File: config.mk
export PLATFORM = ihp-sg13g2
export DESIGN_NAME = jts16_obj_scan
export DESIGN_NICKNAME = d
export VERILOG_FILES = /design/src/rtl/jts16_obj_scan_pkg.sv /design/src/rtl/jts16_obj_scan_match.sv /design/src/rtl/jts16_obj_scan.sv
export SDC_FILE = /design/constraint.sdc
export NUM_CORES = 1
export LEC_CHECK = 0
export ABC_CLOCK_PERIOD_IN_PS = 2250
export BUFFER_PORTS_ARGS = -buffer_cell sg13g2_buf_2
export CAP_MARGIN = 20
export CORE_MARGIN = 22
export CORE_UTILIZATION = 26
export DETAILED_ROUTE_END_ITERATION = 6
export HOLD_SLACK_MARGIN = 0.08
export PLACE_DENSITY = 0.44
export SLEW_MARGIN = 20
export SYNTH_ARGS = -nofsm -noshare
export SYNTH_HDL_FRONTEND = slang
export SYNTH_SLANG_ARGS = --single-unit
File: constraint.sdc
create_clock -name clk -period 2.25 [get_ports clk]
set_input_delay 0.1125 -clock clk [delete_from_list [all_inputs] [get_ports clk]]
set_output_delay 0.1125 -clock clk [all_outputs]
set_load 0.03 [all_outputs]
File: src/rtl/jts16_obj_scan_pkg.sv
// jts16_obj_scan_pkg: object table word indices, control bits and scanner FSM states
package jts16_obj_scan_pkg;
   localparam logic [2:0] W_YRANGE = 3'd0;
   localparam logic [2:0] W_X      = 3'd1;
   localparam logic [2:0] W_CTRL   = 3'd2;
   localparam logic [2:0] W_BASE   = 3'd3;
   localparam logic [2:0] W_ATTR   = 3'd4;
   localparam logic [2:0] W_ROW    = 3'd6;
   localparam int C_END   = 15;
   localparam int C_SKIP  = 14;
   localparam int C_HFLIP = 8;
   typedef enum logic [2:0] {S_IDLE, S_RD, S_WAIT, S_CHK, S_FETCH, S_WB, S_HAND, S_NEXT} state_t;
   function automatic logic [10:0] waddr(input logic [6:0] idx, input logic [2:0] w);
      return {1'b0, idx, w};
   endfunction
endpackage

File: src/rtl/jts16_obj_scan_match.sv
// jts16_obj_match: line range test and next ROM row offset for one object
module jts16_obj_match (
   input  logic [7:0]  line,
   input  logic [7:0]  top,
   input  logic [7:0]  bottom,
   input  logic [7:0]  pitch,
   input  logic [15:0] base,
   input  logic [15:0] row,
   output logic        hit,
   output logic [15:0] row_next
);
   always_comb begin
      hit      = line >= top && line < bottom;
      row_next = line == top ? base : row + {{8{pitch[7]}}, pitch};
   end
endmodule

File: src/rtl/jts16_obj_scan.sv
// jts16_obj_scan: per-line object table walker, row offset write-back and drawer handoff
module jts16_obj_scan
   import jts16_obj_scan_pkg::*;
#(
   parameter int MAXOBJ = 128
) (
   input  logic        clk,
   input  logic        rst,
   input  logic        hstart,
   input  logic [8:0]  vrender,
   output logic [10:0] tbl_addr,
   input  logic [15:0] tbl_dout,
   output logic        tbl_we,
   output logic [15:0] tbl_din,
   output logic        dr_start,
   input  logic        dr_busy,
   output logic [8:0]  dr_xpos,
   output logic [15:0] dr_offset,
   output logic [3:0]  dr_bank,
   output logic [5:0]  dr_pal,
   output logic        dr_hflip,
   output logic        scan_done
);
   state_t      st, st_nx;
   logic [6:0]  idx;
   logic [1:0]  cnt;
   logic [7:0]  line, pitch;
   logic        hflip_l;
   logic [8:0]  x_l;
   logic [15:0] base_l, yr_l, yr, row_nx;
   logic [5:0]  pal_l;
   logic [3:0]  bank_l;
   logic        hit, fire, last, unused_v;
   assign unused_v = vrender[8];
   // the Y range is tested straight off the RAM bus, then held for the row calculation
   assign yr   = st == S_CHK ? tbl_dout : yr_l;
   assign fire = st == S_HAND && !dr_busy && !dr_start;
   assign last = idx == 7'(MAXOBJ - 1);
   jts16_obj_match u_match (
      .line     (line),
      .top      (yr[7:0]),
      .bottom   (yr[15:8]),
      .pitch    (pitch),
      .base     (base_l),
      .row      (tbl_dout),
      .hit      (hit),
      .row_next (row_nx)
   );
   always_comb begin
      st_nx = st;
      if (hstart) st_nx = S_RD;
      else case (st)
         S_RD:    st_nx = S_WAIT;
         S_WAIT:  st_nx = S_CHK;
         S_CHK:   st_nx = cnt == 2'd0 ? (tbl_dout[C_END] ? S_IDLE : tbl_dout[C_SKIP] ? S_NEXT : S_CHK)
                                      : (hit ? S_FETCH : S_NEXT);
         S_FETCH: st_nx = cnt == 2'd3 ? S_WB : S_FETCH;
         S_WB:    st_nx = S_HAND;
         S_HAND:  st_nx = fire ? S_NEXT : S_HAND;
         S_NEXT:  st_nx = last ? S_IDLE : S_RD;
         default: st_nx = S_IDLE;
      endcase
   end
   always_ff @(posedge clk) begin
      if (rst) begin
         st        <= S_IDLE;
         cnt       <= 2'd0;
         idx       <= 7'd0;
         line      <= 8'd0;
         pitch     <= 8'd0;
         hflip_l   <= 1'b0;
         x_l       <= 9'd0;
         base_l    <= 16'd0;
         yr_l      <= 16'd0;
         pal_l     <= 6'd0;
         bank_l    <= 4'd0;
         tbl_addr  <= 11'd0;
         tbl_we    <= 1'b0;
         tbl_din   <= 16'd0;
         dr_start  <= 1'b0;
         dr_xpos   <= 9'd0;
         dr_offset <= 16'd0;
         dr_bank   <= 4'd0;
         dr_pal    <= 6'd0;
         dr_hflip  <= 1'b0;
         scan_done <= 1'b1;
      end else begin
         st       <= st_nx;
         cnt      <= st_nx == st ? cnt + 2'd1 : 2'd0;
         tbl_we   <= 1'b0;
         dr_start <= 1'b0;
         if (hstart) begin
            line      <= vrender[7:0] + 8'd1;
            idx       <= 7'd0;
            scan_done <= 1'b0;
         end else case (st)
            S_RD:   tbl_addr <= waddr(idx, W_CTRL);
            S_WAIT: tbl_addr <= waddr(idx, W_YRANGE);
            S_CHK:
               if (cnt == 2'd0) begin
                  pitch     <= tbl_dout[7:0];
                  hflip_l   <= tbl_dout[C_HFLIP];
                  tbl_addr  <= waddr(idx, W_X);
                  scan_done <= tbl_dout[C_END];
               end else begin
                  yr_l     <= tbl_dout;
                  tbl_addr <= waddr(idx, W_BASE);
               end
            S_FETCH:
               case (cnt)
                  2'd0: begin
                     x_l      <= tbl_dout[8:0];
                     tbl_addr <= waddr(idx, W_ATTR);
                  end
                  2'd1: begin
                     base_l   <= tbl_dout;
                     tbl_addr <= waddr(idx, W_ROW);
                  end
                  2'd2: begin
                     pal_l  <= tbl_dout[13:8];
                     bank_l <= tbl_dout[3:0];
                  end
                  default: begin
                     tbl_din <= row_nx;
                     tbl_we  <= 1'b1;
                  end
               endcase
            S_HAND:
               if (fire) begin
                  dr_start  <= 1'b1;
                  dr_xpos   <= x_l;
                  dr_offset <= tbl_din;
                  dr_bank   <= bank_l;
                  dr_pal    <= pal_l;
                  dr_hflip  <= hflip_l;
               end
            S_NEXT:
               if (last) scan_done <= 1'b1;
               else idx <= idx + 7'd1;
            default: ;
         endcase
      end
   end
endmodule

# Word-level counts from Yosys, hierarchy flattened
# Index checks and enable logic that the tools add are counted.
# word_totals
output_inout_bits	66
reg_bits	146
in_bits	29
# op_classes
magnitude_cmp	2
n_mux	20
n_reduce_logical	23
n_eq_ne	16
bitwise	7
addsub	4
# op_table
cell	n
$pmux W11 S4	1
$mux W16	2
$reduce_and A3 Y1	9
$pmux W11 S2	1
$pmux W3 S7	1
$add A16 B16 Y16	1
$eq A3 B3 Y1 const B	4
$mux W3	4
$reduce_or A3 Y1	3
$add A8 B1 Y8 const B	1
$eq A8 B8 Y1	1
$ge A8 B8 Y1	1
$lt A8 B8 Y1	1
$mux W1	8
$add A7 B1 Y7 const B	1
$eq A7 B7 Y1 const B	1
$not A1 Y1	7
$eq A3 B2 Y1 const B	2
$ne A3 B3 Y1 const B	2
$eq A2 B2 Y1 const B	2
$mux W2	2
$reduce_bool A4 Y1	1
$reduce_or A2 Y1	2
$eq A3 B1 Y1 const B	1
10 further kinds	13

# Logic depth before layout (Yosys ltp)
# Gate-level depths: netlist of the first run.
# logic_depth
ltp_word	11
mapped_depth	13
depth_no_buf	9

# Hierarchy
# From an unflattened synthesis of the first run, not the netlist that was laid out.
# hier_totals
hier_cells	938
hier_area_um2	14531.3
# by_module_without_submodules
module	cells_per_inst	instances	area_per_inst_um2
jts16_obj_scan	725	1	12417.8
jts16_obj_match	213	1	2113.5

# Worst setup path after synthesis of the first run
# Ideal clock, no wire load.
# synth_timing
path_type	reg2reg
start	register st[2]
end	register tbl_din[0]
path_stages_with_launch	14
setup_slack_ns	0.679
synth_period_minus_slack_ns	1.571
setup_time_ns	0.126
arrival_ns	1.445
path_cell_list	dfrbpq_1 buf_8 nand3b_1 buf_4 buf_8 mux2_1 nand2b_1 nand4_1 nor4_2 and2_1 buf_8 mux2_1 nand2_1 a21oi_1
# synth_between
elab_chain_cells	4
elab_cells_between_ends	6
classes_between	eq/ne: 3; mux: 2; reduce/logical: 1
# synth_lines
item	line_no	text
start: declaration	jts16_obj_scan.sv:24	state_t st, st_nx;
start signal: assignment	jts16_obj_scan.sv:88	st <= st_nx;
$eq A3 B2 Y1	jts16_obj_scan.sv:36	assign yr = st == S_CHK ? tbl_dout : yr_l;
$mux W16	jts16_obj_scan.sv:36	
$eq A8 B8 Y1	jts16_obj_scan_match.sv:14	row_next = line == top ? base : row + {{8{pitch[7]}}, pitch};
$mux W16	jts16_obj_scan_match.sv:14	
end signal: assignment	jts16_obj_scan.sv:124	tbl_din <= row_nx;
end: declaration	jts16_obj_scan.sv:14	output logic [15:0] tbl_din,
# Parallel ways exist; a longest one is shown, timed or not.
# A chain may end at the register's enable or synchronous reset.

# Worst setup path in the final report of the first run
# layout_timing
start	register st[2]
end	register st[0]
# layout_between
elab_chain_cells	8
elab_cells_between_ends	18
classes_between	order compare: 2; eq/ne: 7; mux: 6; reduce/logical: 3
# layout_lines
item	line_no	text
$eq A3 B2 Y1	jts16_obj_scan.sv:36, jts16_obj_scan.sv:52	
$mux W16	jts16_obj_scan.sv:36	
$ge A8 B8 Y1 or $lt A8 B8 Y1 (tied branches)	jts16_obj_scan_match.sv:13	hit = line >= top && line < bottom;
$logic_and A1 B1 Y1	jts16_obj_scan_match.sv:13	
$mux W2	jts16_obj_scan.sv:56	: (hit ? S_FETCH : S_NEXT);
$mux W3	jts16_obj_scan.sv:55	S_CHK: st_nx = cnt == 2'd0 ? (tbl_dout[C_END] ? S_IDLE : tbl_dout[C_SKIP] ? S_NEXT : S_CHK)
$pmux W3 S7 (*)	jts16_obj_scan.sv:52	else case (st)
$mux W3 (*)	jts16_obj_scan.sv:51	if (hstart) st_nx = S_RD;
# Mark *: on every way between the ends. The rest lies on a longest branch, timed or not.

==> reports/metrics.cfg, run 1 <==
[run_status]
status=finished, violations left
violations=fanout limit

[sta]
post-route-period-util_pct=89.0
setup_viol=0
drv_fanout=1
clock_skew_ns=0.00398
maxSlewViolCount=0
fin_crit_ns=2.00
worst_pin_slew_ns=0.364
setup-tns-final_ns=0
layout_setup_ws_ns=0.248
rsz0062_at_grt=no
hold_viol=0
slew_headroom_pct=85.5
fmax_ghz=0.500

[worst_setup_path]
crit_path_max_incr_delay_ns=0.23
cp_cell_sequence=nand3b_1 > buf_8 > buf_1 > buf_1 > mux2_1 > a21o_1 > a221oi_1 > o21ai_1 > or3_1 > a22oi_1 > o21ai_1 > a21oi_1
worstPathRequired_ns=2.49
cp.arrival_ns=2.24
startpoint_type=flop
cp-end-kind=flop
worst-path-buf-inv=3
cp_top_family=compound AO/OA/AOI/OAI gates
critPathMaxFanout=8
slowest_stage=dfrbpq_1
crit_type=flop to flop

[pwr]
power.leakage_nw=2310
p_per_area_nw_per_um2=380
power.share.switching_pct=16.8
power_frac_seq_pct=50.8
internal_power_w=0.00574
p_switching_w=0.00116
max-vdd-ir-drop_v=0.00562
comb_power_share_pct=4.7
clkPwrFrac_pct=44.5

[final_layout]
nets=1294
final_common_cell=nand2_1
areaGrowthSynthToFinish_pct=27.1
final_cell_count_no_fill=1279
num_antenna_cells=0
final_cell_mix=233 x nand2_1, 154 x a21oi_1, 144 x dfrbpq_1, 144 x tiehi, 94 x buf_2
drive_above_1_share_pct=12.2
finalInstanceArea_sq_um=18200

[job]
cap_violations=0

[placed_design]
dp_hpwl_um=25100
pre_cts_ws_ns=0.275
dp.cells=1185
placed_cell_area_sq_um=16100
gp_congestion=0.497
io_buffers=92

[floorplan]
rows=61
die_area_sq_um=77500
initial_core_util_pct=26.5
die_h_um=278
nWellTaps=0
pin_count=95
fp.coreArea_sq_um=54000
dieWidth_um=278

[detailed_routing]
vias=6866
antenna_left=0
drt-vias-per-instance=5.37
drc=0
first_iter_violations=249
drt-total-wl_um=32500
drt-pass1-iter-count=4
wl_per_cell_um=25.4

[min_path]
hp-class=primary input to flop

[grt]
grt_pass1_vias=7353
grt_pass1_wl_um=50200
grtUsageTotal_pct=5.61
globalRouteOverflowTotal=0
antenna_found_initial=0
grt_max_degree=17

[yosys]
syn_area_per_cell_sq_um=15.2
ys_seq_elements=144
synth_top_area_share_pct=49.4
yosys_warnings=1
yosysSeqAreaShare_pct=49.4
synthFlopType=dfrbpq_1
ys_top_cells_by_area=dfrbpq_1 49%, nand2_1 12%, a21oi_1 9.8%
netlist_instances=943
synth_area_sq_um=14300
ys_types=35
synth_area_leader_cell=dfrbpq_1

[clocking]
cts_tree=built
clock-root-buffer=buf_8
cts_setup_buffers=0
path_clk_slew_ns=0.03
clock_path_buffers=3
clkSinkCount=144
cts_resized=0
cts_hold_buf=29
htreeDepth=5
clkLatencyLatePin_ns=0.37
cts_buffers=49

[worst min-delay path: stages]
cell and delay [ns]:
buf_2 0.09, buf_1 0.16, nand2_1 0.06, a21oi_1 0.05
[power by group through the flow]
stage,Clock [W],Sequential [W],Combinational (W)
2_1_floorplan,0,0.00352,0.000206
3_3_place_gp,0,0.00353,0.000293
3_5_place_dp,0,0.00353,0.000291
4_1_cts,0.00313,0.00350,0.000323
5_1_grt,0.00326,0.00350,0.000364
6_report,0.00307,0.00350,0.000321
[layer usage]
metal	wire length, um	track usage (%)
Metal2	16700	13.0
Metal3	15600	9.78
Metal4	304	0
Metal5	0	0
[area by class of cell]
type,count,area [sq um]
clock buffer,49,1500
clock inverter,16,87.1
fill,3624,35900
inverter,31,169
multi-input combinational,686,6320
sequential,144,7050
tie,145,1050
timing repair buffer,208,1980
[worst paths after layout]
check	endpoint	start	cells past startpoint	slack [ns]
setup / recovery	st[0]	st[2]	12	0.25
hold / removal	base_l[8]	tbl_dout[8]	4	0.14
hold reg to reg	dr_bank[2]	bank_l[2]	2	0.29
setup reg to reg	st[0]	st[2]	12	0.25
[stage by stage]
stage | utilization, % | hold slack, ns | power [W]
6_report | 33.6 | 0.141 | 0.00690
5_1_grt | 33.6 | 0.123 | 0.00713
4_1_cts | 33.6 | 0.112 | 0.00696
3_5_place_dp | 29.8 | 0.289 | 0.00382
3_3_place_gp | 29.8 | 0.284 | 0.00382
2_1_floorplan | - | 0.218 | 0.00373
[Yosys cell counts, types with 22 or more instances]
master / instances
a21oi_1: 154
buf_1: 64
dfrbpq_1: 144
inv_1: 31
mux2_1: 23
nand2_1: 233
nand3_1: 22
nor2_1: 61
nor3_1: 24
o21ai_1: 32
[sequential cells by signal, summed over array words and instances (netlist names), 9 cells and up]
name       flops
base_l        16
dr_offset     16
dr_xpos        9
tbl_addr      10
tbl_din       16
x_l            9
yr_l          15
[cells by family after synthesis]
family / synth area share (%)
AND/OR/NAND/NOR: 24.0
AO/OA/AOI/OAI: 14.4
flip-flops: 49.4
buffers and inverters: 6.31
XOR/XNOR: 2.95
multiplexers: 2.92
other: 0.102
Note: power is estimated with default switching activity, not from simulation.
==> run 2, diff against run 1 <==
Settings changed: ABC_CLOCK_PERIOD_IN_PS 2250 to 2200, CTS_BUF_LIST set to sg13g2_buf_4 sg13g2_buf_8, TNS_END_PERCENT set to 1.
Clock period 2.25 ns to 2.2 ns, I/O delays scaled along.
==> run 2 against run 1 <==
Compared with the run above:
- sequential power is 2% higher
- combinational power is 2% lower
- the flow still finishes with violations (fanout limit)
- routed wire length is 1.4% higher
- largest cell class unchanged
- final area is 2.6% lower
- sequential share of layout area is 1.0 points higher
- via count is 0.47% higher
- maximum frequency is 1.8% higher
- count of clock-buffer cells in the layout stayed put
- highest routed layer unchanged
- register-to-register slack hardly changed
==> reports/metrics.cfg, run 2 (same netlist as run 1, synthesis figures left out) <==
[clocking]
cts_tree=built
clock_path_buffers=3  ; unchanged
clock-root-buffer=buf_8
path_clk_slew_ns=0.03  ; about the same
cts_resized=0  ; unchanged
clkSinkCount=144  ; unchanged
clkLatencyLatePin_ns=0.30  ; -0.07 ns
cts_buffers=49  ; unchanged
htreeDepth=5  ; unchanged

[floorplan]
nWellTaps=0  ; unchanged
initial_core_util_pct=26.5  ; unchanged
dieWidth_um=278  ; unchanged
rows=61  ; unchanged
fp.coreArea_sq_um=54000  ; unchanged
die_area_sq_um=77500  ; unchanged
pin_count=95  ; unchanged
die_h_um=278  ; unchanged

[final_layout]
final_cell_count_no_fill=1272  ; -0.55%
num_antenna_cells=0  ; unchanged
biggestRegsByFlops=base_l: 16 flops, dr_offset: 16 flops, tbl_din: 16 flops
nets=1287  ; -0.54%
areaGrowthSynthToFinish_pct=23.8
utilization_pct=32.7  ; -0.87 points
final_common_cell=nand2_1
final_cell_mix=233 x nand2_1, 154 x a21oi_1, 144 x dfrbpq_1, 144 x tiehi, 100 x buf_2
drive_above_1_share_pct=12.8  ; +0.62 points

[pwr]
internal_power_w=0.00533  ; -7.1%
p_switching_w=0.00111  ; -4.0%
clkPwrFrac_pct=39.5  ; -5.0 points
power.leakage_nw=2330  ; +0.78%
max-vdd-ir-drop_v=0.0172  ; +210%
p_per_area_nw_per_um2=364  ; -4.1%
power_frac_seq_pct=55.6  ; +4.8 points
power.share.switching_pct=17.2  ; +0.46 points
comb_power_share_pct=4.9  ; +0.2 points

[detailed_routing]
vias=6898  ; +0.47%
drt-total-wl_um=33000  ; +1.4%
wl_per_cell_um=25.9  ; +2.0%
wl_metal3_um=16300  ; +4.7%
drt-pass1-iter-count=4  ; unchanged
first_iter_violations=241  ; -3.2%
metal2_length_um=15900  ; -4.4%
route.metal4.wl_um=770  ; +150%
drt-vias-per-instance=5.42  ; +1.0%
antenna_left=0  ; unchanged
drc=0  ; unchanged
routed.top_layer=Metal4

[worst_setup_path]
startpoint_type=flop
crit_type=flop to flop
path_common_cell=mux2_1
cp_top_family=simple AND/OR/NAND/NOR gates
cp.arrival_ns=2.15  ; -0.09 ns
cp-end-kind=flop
worst-path-buf-inv=4  ; +1
slowest_stage=and2_1
critPathMaxFanout=8  ; unchanged
cp_cell_sequence=nand3b_1 > buf_8 > buf_2 > mux2_1 > a22oi_1 > inv_1 > nor4_2 > and2_1 > buf_1 > or2_1 > mux2_1 > a21oi_1
worstPathRequired_ns=2.38  ; -0.11 ns
crit_path_max_incr_delay_ns=0.27  ; +0.04 ns

[sta]
slew_headroom_pct=85.9  ; +0.38 points
maxSlewViolCount=0  ; unchanged
hold_slack_ns=0.0982  ; -0.0429 ns
fmax_ghz=0.509  ; +1.8%
post-route-period-util_pct=89.4  ; +0.40 points
worst_pin_slew_ns=0.354  ; -0.00965 ns
rsz0062_at_grt=no
setup-tns-final_ns=0  ; unchanged
drv_fanout=1  ; unchanged
hold_viol=0  ; unchanged
clock_skew_ns=0.00515  ; +0.00117 ns
setup_viol=0  ; unchanged
fin_crit_ns=1.97  ; -0.0358 ns

[run_status]
status=finished, violations left
violations=fanout limit

[placed_design]
dp.cells=1188  ; +0.25%
dp_hpwl_um=25300  ; +0.71%
gp_congestion=0.499  ; +0.36%
io_buffers=92  ; unchanged

[grt]
grt_max_degree=17  ; unchanged
grt_pass1_vias=7377  ; +0.33%
grtUsageTotal_pct=5.67  ; +0.058 points
grt_pass1_wl_um=50600  ; +0.88%
antenna_found_initial=0  ; unchanged
globalRouteOverflowTotal=0  ; unchanged

[job]
cap_violations=0  ; unchanged

[min_path]
hp-class=primary input to flop

[run 2: changes by cell type in the layout (fill, tap and decap cells not counted)]
cell	before	now
buf_16	16	0
buf_8	35	51
dlygate4sd3_1	29	19
buf_2	94	100
buf_1	83	79
buf_4	0	1
[run 2: final cells by class]
type | count | area (sq um)
Clock buffer | 49 | 1160
Clock inverter | 16 | 87.1
Fill cell | 3658 | 36300
Inverter | 31 | 169
Multi-Input combinational cell | 686 | 6320
Sequential cell | 144 | 7050
Tie cell | 145 | 1050
Timing Repair Buffer | 201 | 1850
[run 2: power by group through the flow]
stage,Combinational (W),Clock (W),Sequential [W]
6_report,0.000316,0.00255,0.00358
5_1_grt,0.000361,0.00273,0.00358
4_1_cts,0.000319,0.00260,0.00358
3_5_place_dp,0.000296,0,0.00361
3_3_place_gp,0.000297,0,0.00361
2_1_floorplan,0.000211,0,0.00360
[run 2: final timing paths]
path | from | endpoint | slack [ns] | cells after the start
worst max-delay path | st[1] | tbl_din[11] | 0.23 | 12
worst min-delay path | tbl_dout[13] | base_l[13] | 0.1 | 3
worst max register to register | st[1] | tbl_din[11] | 0.23 | 12
worst min register to register | bank_l[3] | dr_bank[3] | 0.29 | 2
[run 2: per-layer routing]
metal   up-vias  global-route usage [%]
Metal1     3762                       -
Metal4        0                  0.0279
Metal2     3062                    12.7
Metal5        -                       0
Metal3       74                    10.2
[run 2: tightest hold or removal path, delay by kind of cell]
kind / cells / cell delay (ns)
AOI/OAI and AO/OA: 1 / 0.05
and+or+nand+nor: 1 / 0.06
buffers and inverters: 1 / 0.13
[run 2: timing repair]
action,4_1_cts,5_1_grt
hold buffers,19,0
hold endpoints to repair,35,0
setup buffers,0,0
[run 2: through the flow]
step	instance area, sq um	total power [W]	setup WS, ns
2_1_floorplan	15300	0.00382	0.629
3_3_place_gp	16100	0.00391	0.211
3_5_place_dp	16100	0.00391	0.208
4_1_cts	17700	0.00650	0.203
5_1_grt	17700	0.00668	0.0395
6_report	17700	0.00644	0.234
==> run 3, diff against run 2 <==
Settings changed: CELL_PAD_IN_SITES_DETAIL_PLACEMENT set to 1, CELL_PAD_IN_SITES_GLOBAL_PLACEMENT set to 2, PLACE_DENSITY 0.44 to 0.61.
==> run 3 against run 2 <==
Compared with the run above:
- the flow still finishes with violations (fanout limit)
- sequential cell count did not move
- die area did not move
- via count rose by 0.62%
- non-clock buffer count rose by 7
- register-to-register slack barely moved
- global-route usage rose by 0.34 points
- total power rose by 0.60%
- sequential share of layout area fell by 0.22 points
- combinational power rose by 5%
==> reports/metrics.cfg, run 3 (same netlist as run 1, synthesis figures left out) <==
[worst_setup_path]
worst-path-buf-inv=6  ; +2
cp_top_family=buffers and inverters
path_common_cell=buf_2
critPathMaxFanout=8  ; unchanged
cp.arrival_ns=2.14  ; about the same
slowest_stage=mux2_1
cp_cell_sequence=nand3b_1 > buf_1 > buf_2 > mux2_1 > a22oi_1 > inv_1 > nor4_2 > and2_1 > buf_8 > buf_2 > buf_2 > a21oi_1 > a21oi_1
worstPathRequired_ns=2.38  ; about the same
crit_type=flop to flop
crit_path_max_incr_delay_ns=0.21  ; -0.06 ns
startpoint_type=flop
cp-end-kind=flop

[pwr]
power_frac_seq_pct=55.2  ; -0.4 points
comb_power_share_pct=5.1  ; +0.2 points
power.share.switching_pct=17.6  ; +0.35 points
power.leakage_nw=2230  ; -4.3%
p_per_area_nw_per_um2=365  ; about the same
power.total_w=0.00648  ; +0.60%
clkPwrFrac_pct=39.7  ; +0.2 points
p_switching_w=0.00114  ; +2.7%
max-vdd-ir-drop_v=0.00312  ; -82%
internal_power_w=0.00534  ; +0.17%

[sta]
worst_pin_slew_ns=0.491  ; +0.137 ns
post-route-period-util_pct=89.1  ; -0.27 points
slew_headroom_pct=80.4  ; -5.5 points
drv_fanout=1  ; unchanged
maxSlewViolCount=0  ; unchanged
clock_skew_ns=0.00491  ; -0.000242 ns
rsz0062_at_grt=no
hold_viol=0  ; unchanged
setup_viol=0  ; unchanged
fin_crit_ns=1.96  ; -0.00601 ns
fmax_ghz=0.510  ; +0.31%
hold_slack_ns=0.119  ; +0.0212 ns
setup-tns-final_ns=0  ; unchanged

[detailed_routing]
drc=0  ; unchanged
route.metal4.wl_um=539  ; -30%
metal2_length_um=18200  ; +14%
vias=6941  ; +0.62%
wl_per_cell_um=27.3  ; +5.3%
drt-total-wl_um=34900  ; +5.9%
first_iter_violations=211  ; -12%
wl_metal3_um=16200  ; -0.71%
drt-pass1-iter-count=4  ; unchanged
drt-vias-per-instance=5.43  ; about the same
antenna_left=0  ; unchanged

[final_layout]
final_common_cell=nand2_1
nets=1294  ; +0.54%
final_cell_mix=233 x nand2_1, 154 x a21oi_1, 144 x dfrbpq_1, 144 x tiehi, 96 x buf_2
biggestRegsByFlops=base_l: 16 flops, dr_offset: 16 flops, tbl_din: 16 flops
num_antenna_cells=0  ; unchanged
final_cell_count_no_fill=1279  ; +0.55%
fillers=3979  ; +8.8%
areaGrowthSynthToFinish_pct=24.5
drive_above_1_share_pct=12.4  ; -0.38 points
finalInstanceArea_sq_um=17800  ; +0.55%

[clocking]
cts_buffers=49  ; unchanged
path_clk_slew_ns=0.03  ; about the same
htreeDepth=5  ; unchanged
cts_tree=built
clkSinkCount=144  ; unchanged
clock_path_buffers=3  ; unchanged
clkLatencyLatePin_ns=0.30  ; about the same
clock-root-buffer=buf_8

[floorplan]
dieWidth_um=278  ; unchanged
rows=61  ; unchanged
die_h_um=278  ; unchanged
pin_count=95  ; unchanged
initial_core_util_pct=26.5  ; unchanged
nWellTaps=0  ; unchanged
fp.coreArea_sq_um=54000  ; unchanged
die_area_sq_um=77500  ; unchanged

[job]
cap_violations=0  ; unchanged

[placed_design]
placed_cell_area_sq_um=16100  ; about the same
io_buffers=92  ; unchanged
dp.cells=1189  ; +0.084%
gp_congestion=0.494  ; -0.96%
dp_hpwl_um=26900  ; +6.3%

[run_status]
violations=fanout limit
status=finished, violations left

[grt]
grt_pass1_wl_um=53200  ; +5.2%
grt_pass1_vias=7550  ; +2.3%
globalRouteOverflowTotal=0  ; unchanged
grt_max_degree=17  ; unchanged
grtUsageTotal_pct=6.01  ; +0.34 points
antenna_found_initial=0  ; unchanged

[min_path]
hp-class=primary input to flop

[run 3: worst paths after layout]
| check | end | slack (ns) | startpoint | cells past startpoint |
|---|---|---|---|---|
| min reg2reg | dr_pal[2] | 0.29 | pal_l[2] | 2 |
| min | st[2] | 0.12 | hstart | 4 |
| max | tbl_din[11] | 0.24 | st[2] | 13 |
| max reg2reg | tbl_din[11] | 0.24 | st[2] | 13 |
[run 3: per-stage QoR]
step	setup slack (ns)	utilization, %
after floorplan	0.629	-
after global placement	0.201	29.9
after detailed placement	0.161	29.9
after CTS	0.144	32.9
after global routing	0.0321	32.9
final	0.240	32.9
[run 3: metal layers]
layer   global-route usage [%]  vias to the layer above  share of wire (%)
Metal1                       -                     3780                  -
Metal2                    14.2                     3112                 52
Metal3                    10.1                       49                 46
Metal4                   0.151                        0                1.5
Metal5                       0                        -                  0
[run 3: layout make-up]
type	instances	area (sq um)	area share [%]
Sequential cell	144	7050	39.7
Clock inverter	16	87.1	0.490
Tie cell	145	1050	5.92
Clock buffer	49	1160	6.50
Inverter	31	169	0.949
Timing Repair Buffer	208	1950	11.0
Multi-Input combinational cell	686	6320	35.5
[run 3: timing repair]
action / CTS / global route
setup buffers: 0 / 0
hold buffers: 25 / 0
gates resized for setup: 0 / 1
endpoints found under the hold margin: 39 / 0
setup endpoints to repair: 0 / 6
[run 3: worst reg2reg max path, stage delays in order (launching register included)]
cell      delay [ns]
dfrbpq_1        0.20
nand3b_1        0.08
buf_1           0.19
buf_2           0.18
mux2_1          0.21
a22oi_1         0.10
inv_1           0.06
nor4_2          0.16
and2_1          0.15
buf_8           0.10
buf_2           0.10
buf_2           0.13
a21oi_1         0.09
a21oi_1         0.08
[run 3: power by group through the flow]
stage	Clock [W]	Combinational [W]	Sequential, W
2_1_floorplan	0	0.000211	0.00360
3_3_place_gp	0	0.000307	0.00361
3_5_place_dp	0	0.000307	0.00361
4_1_cts	0.00263	0.000335	0.00358
5_1_grt	0.00276	0.000374	0.00358
6_report	0.00257	0.000331	0.00358
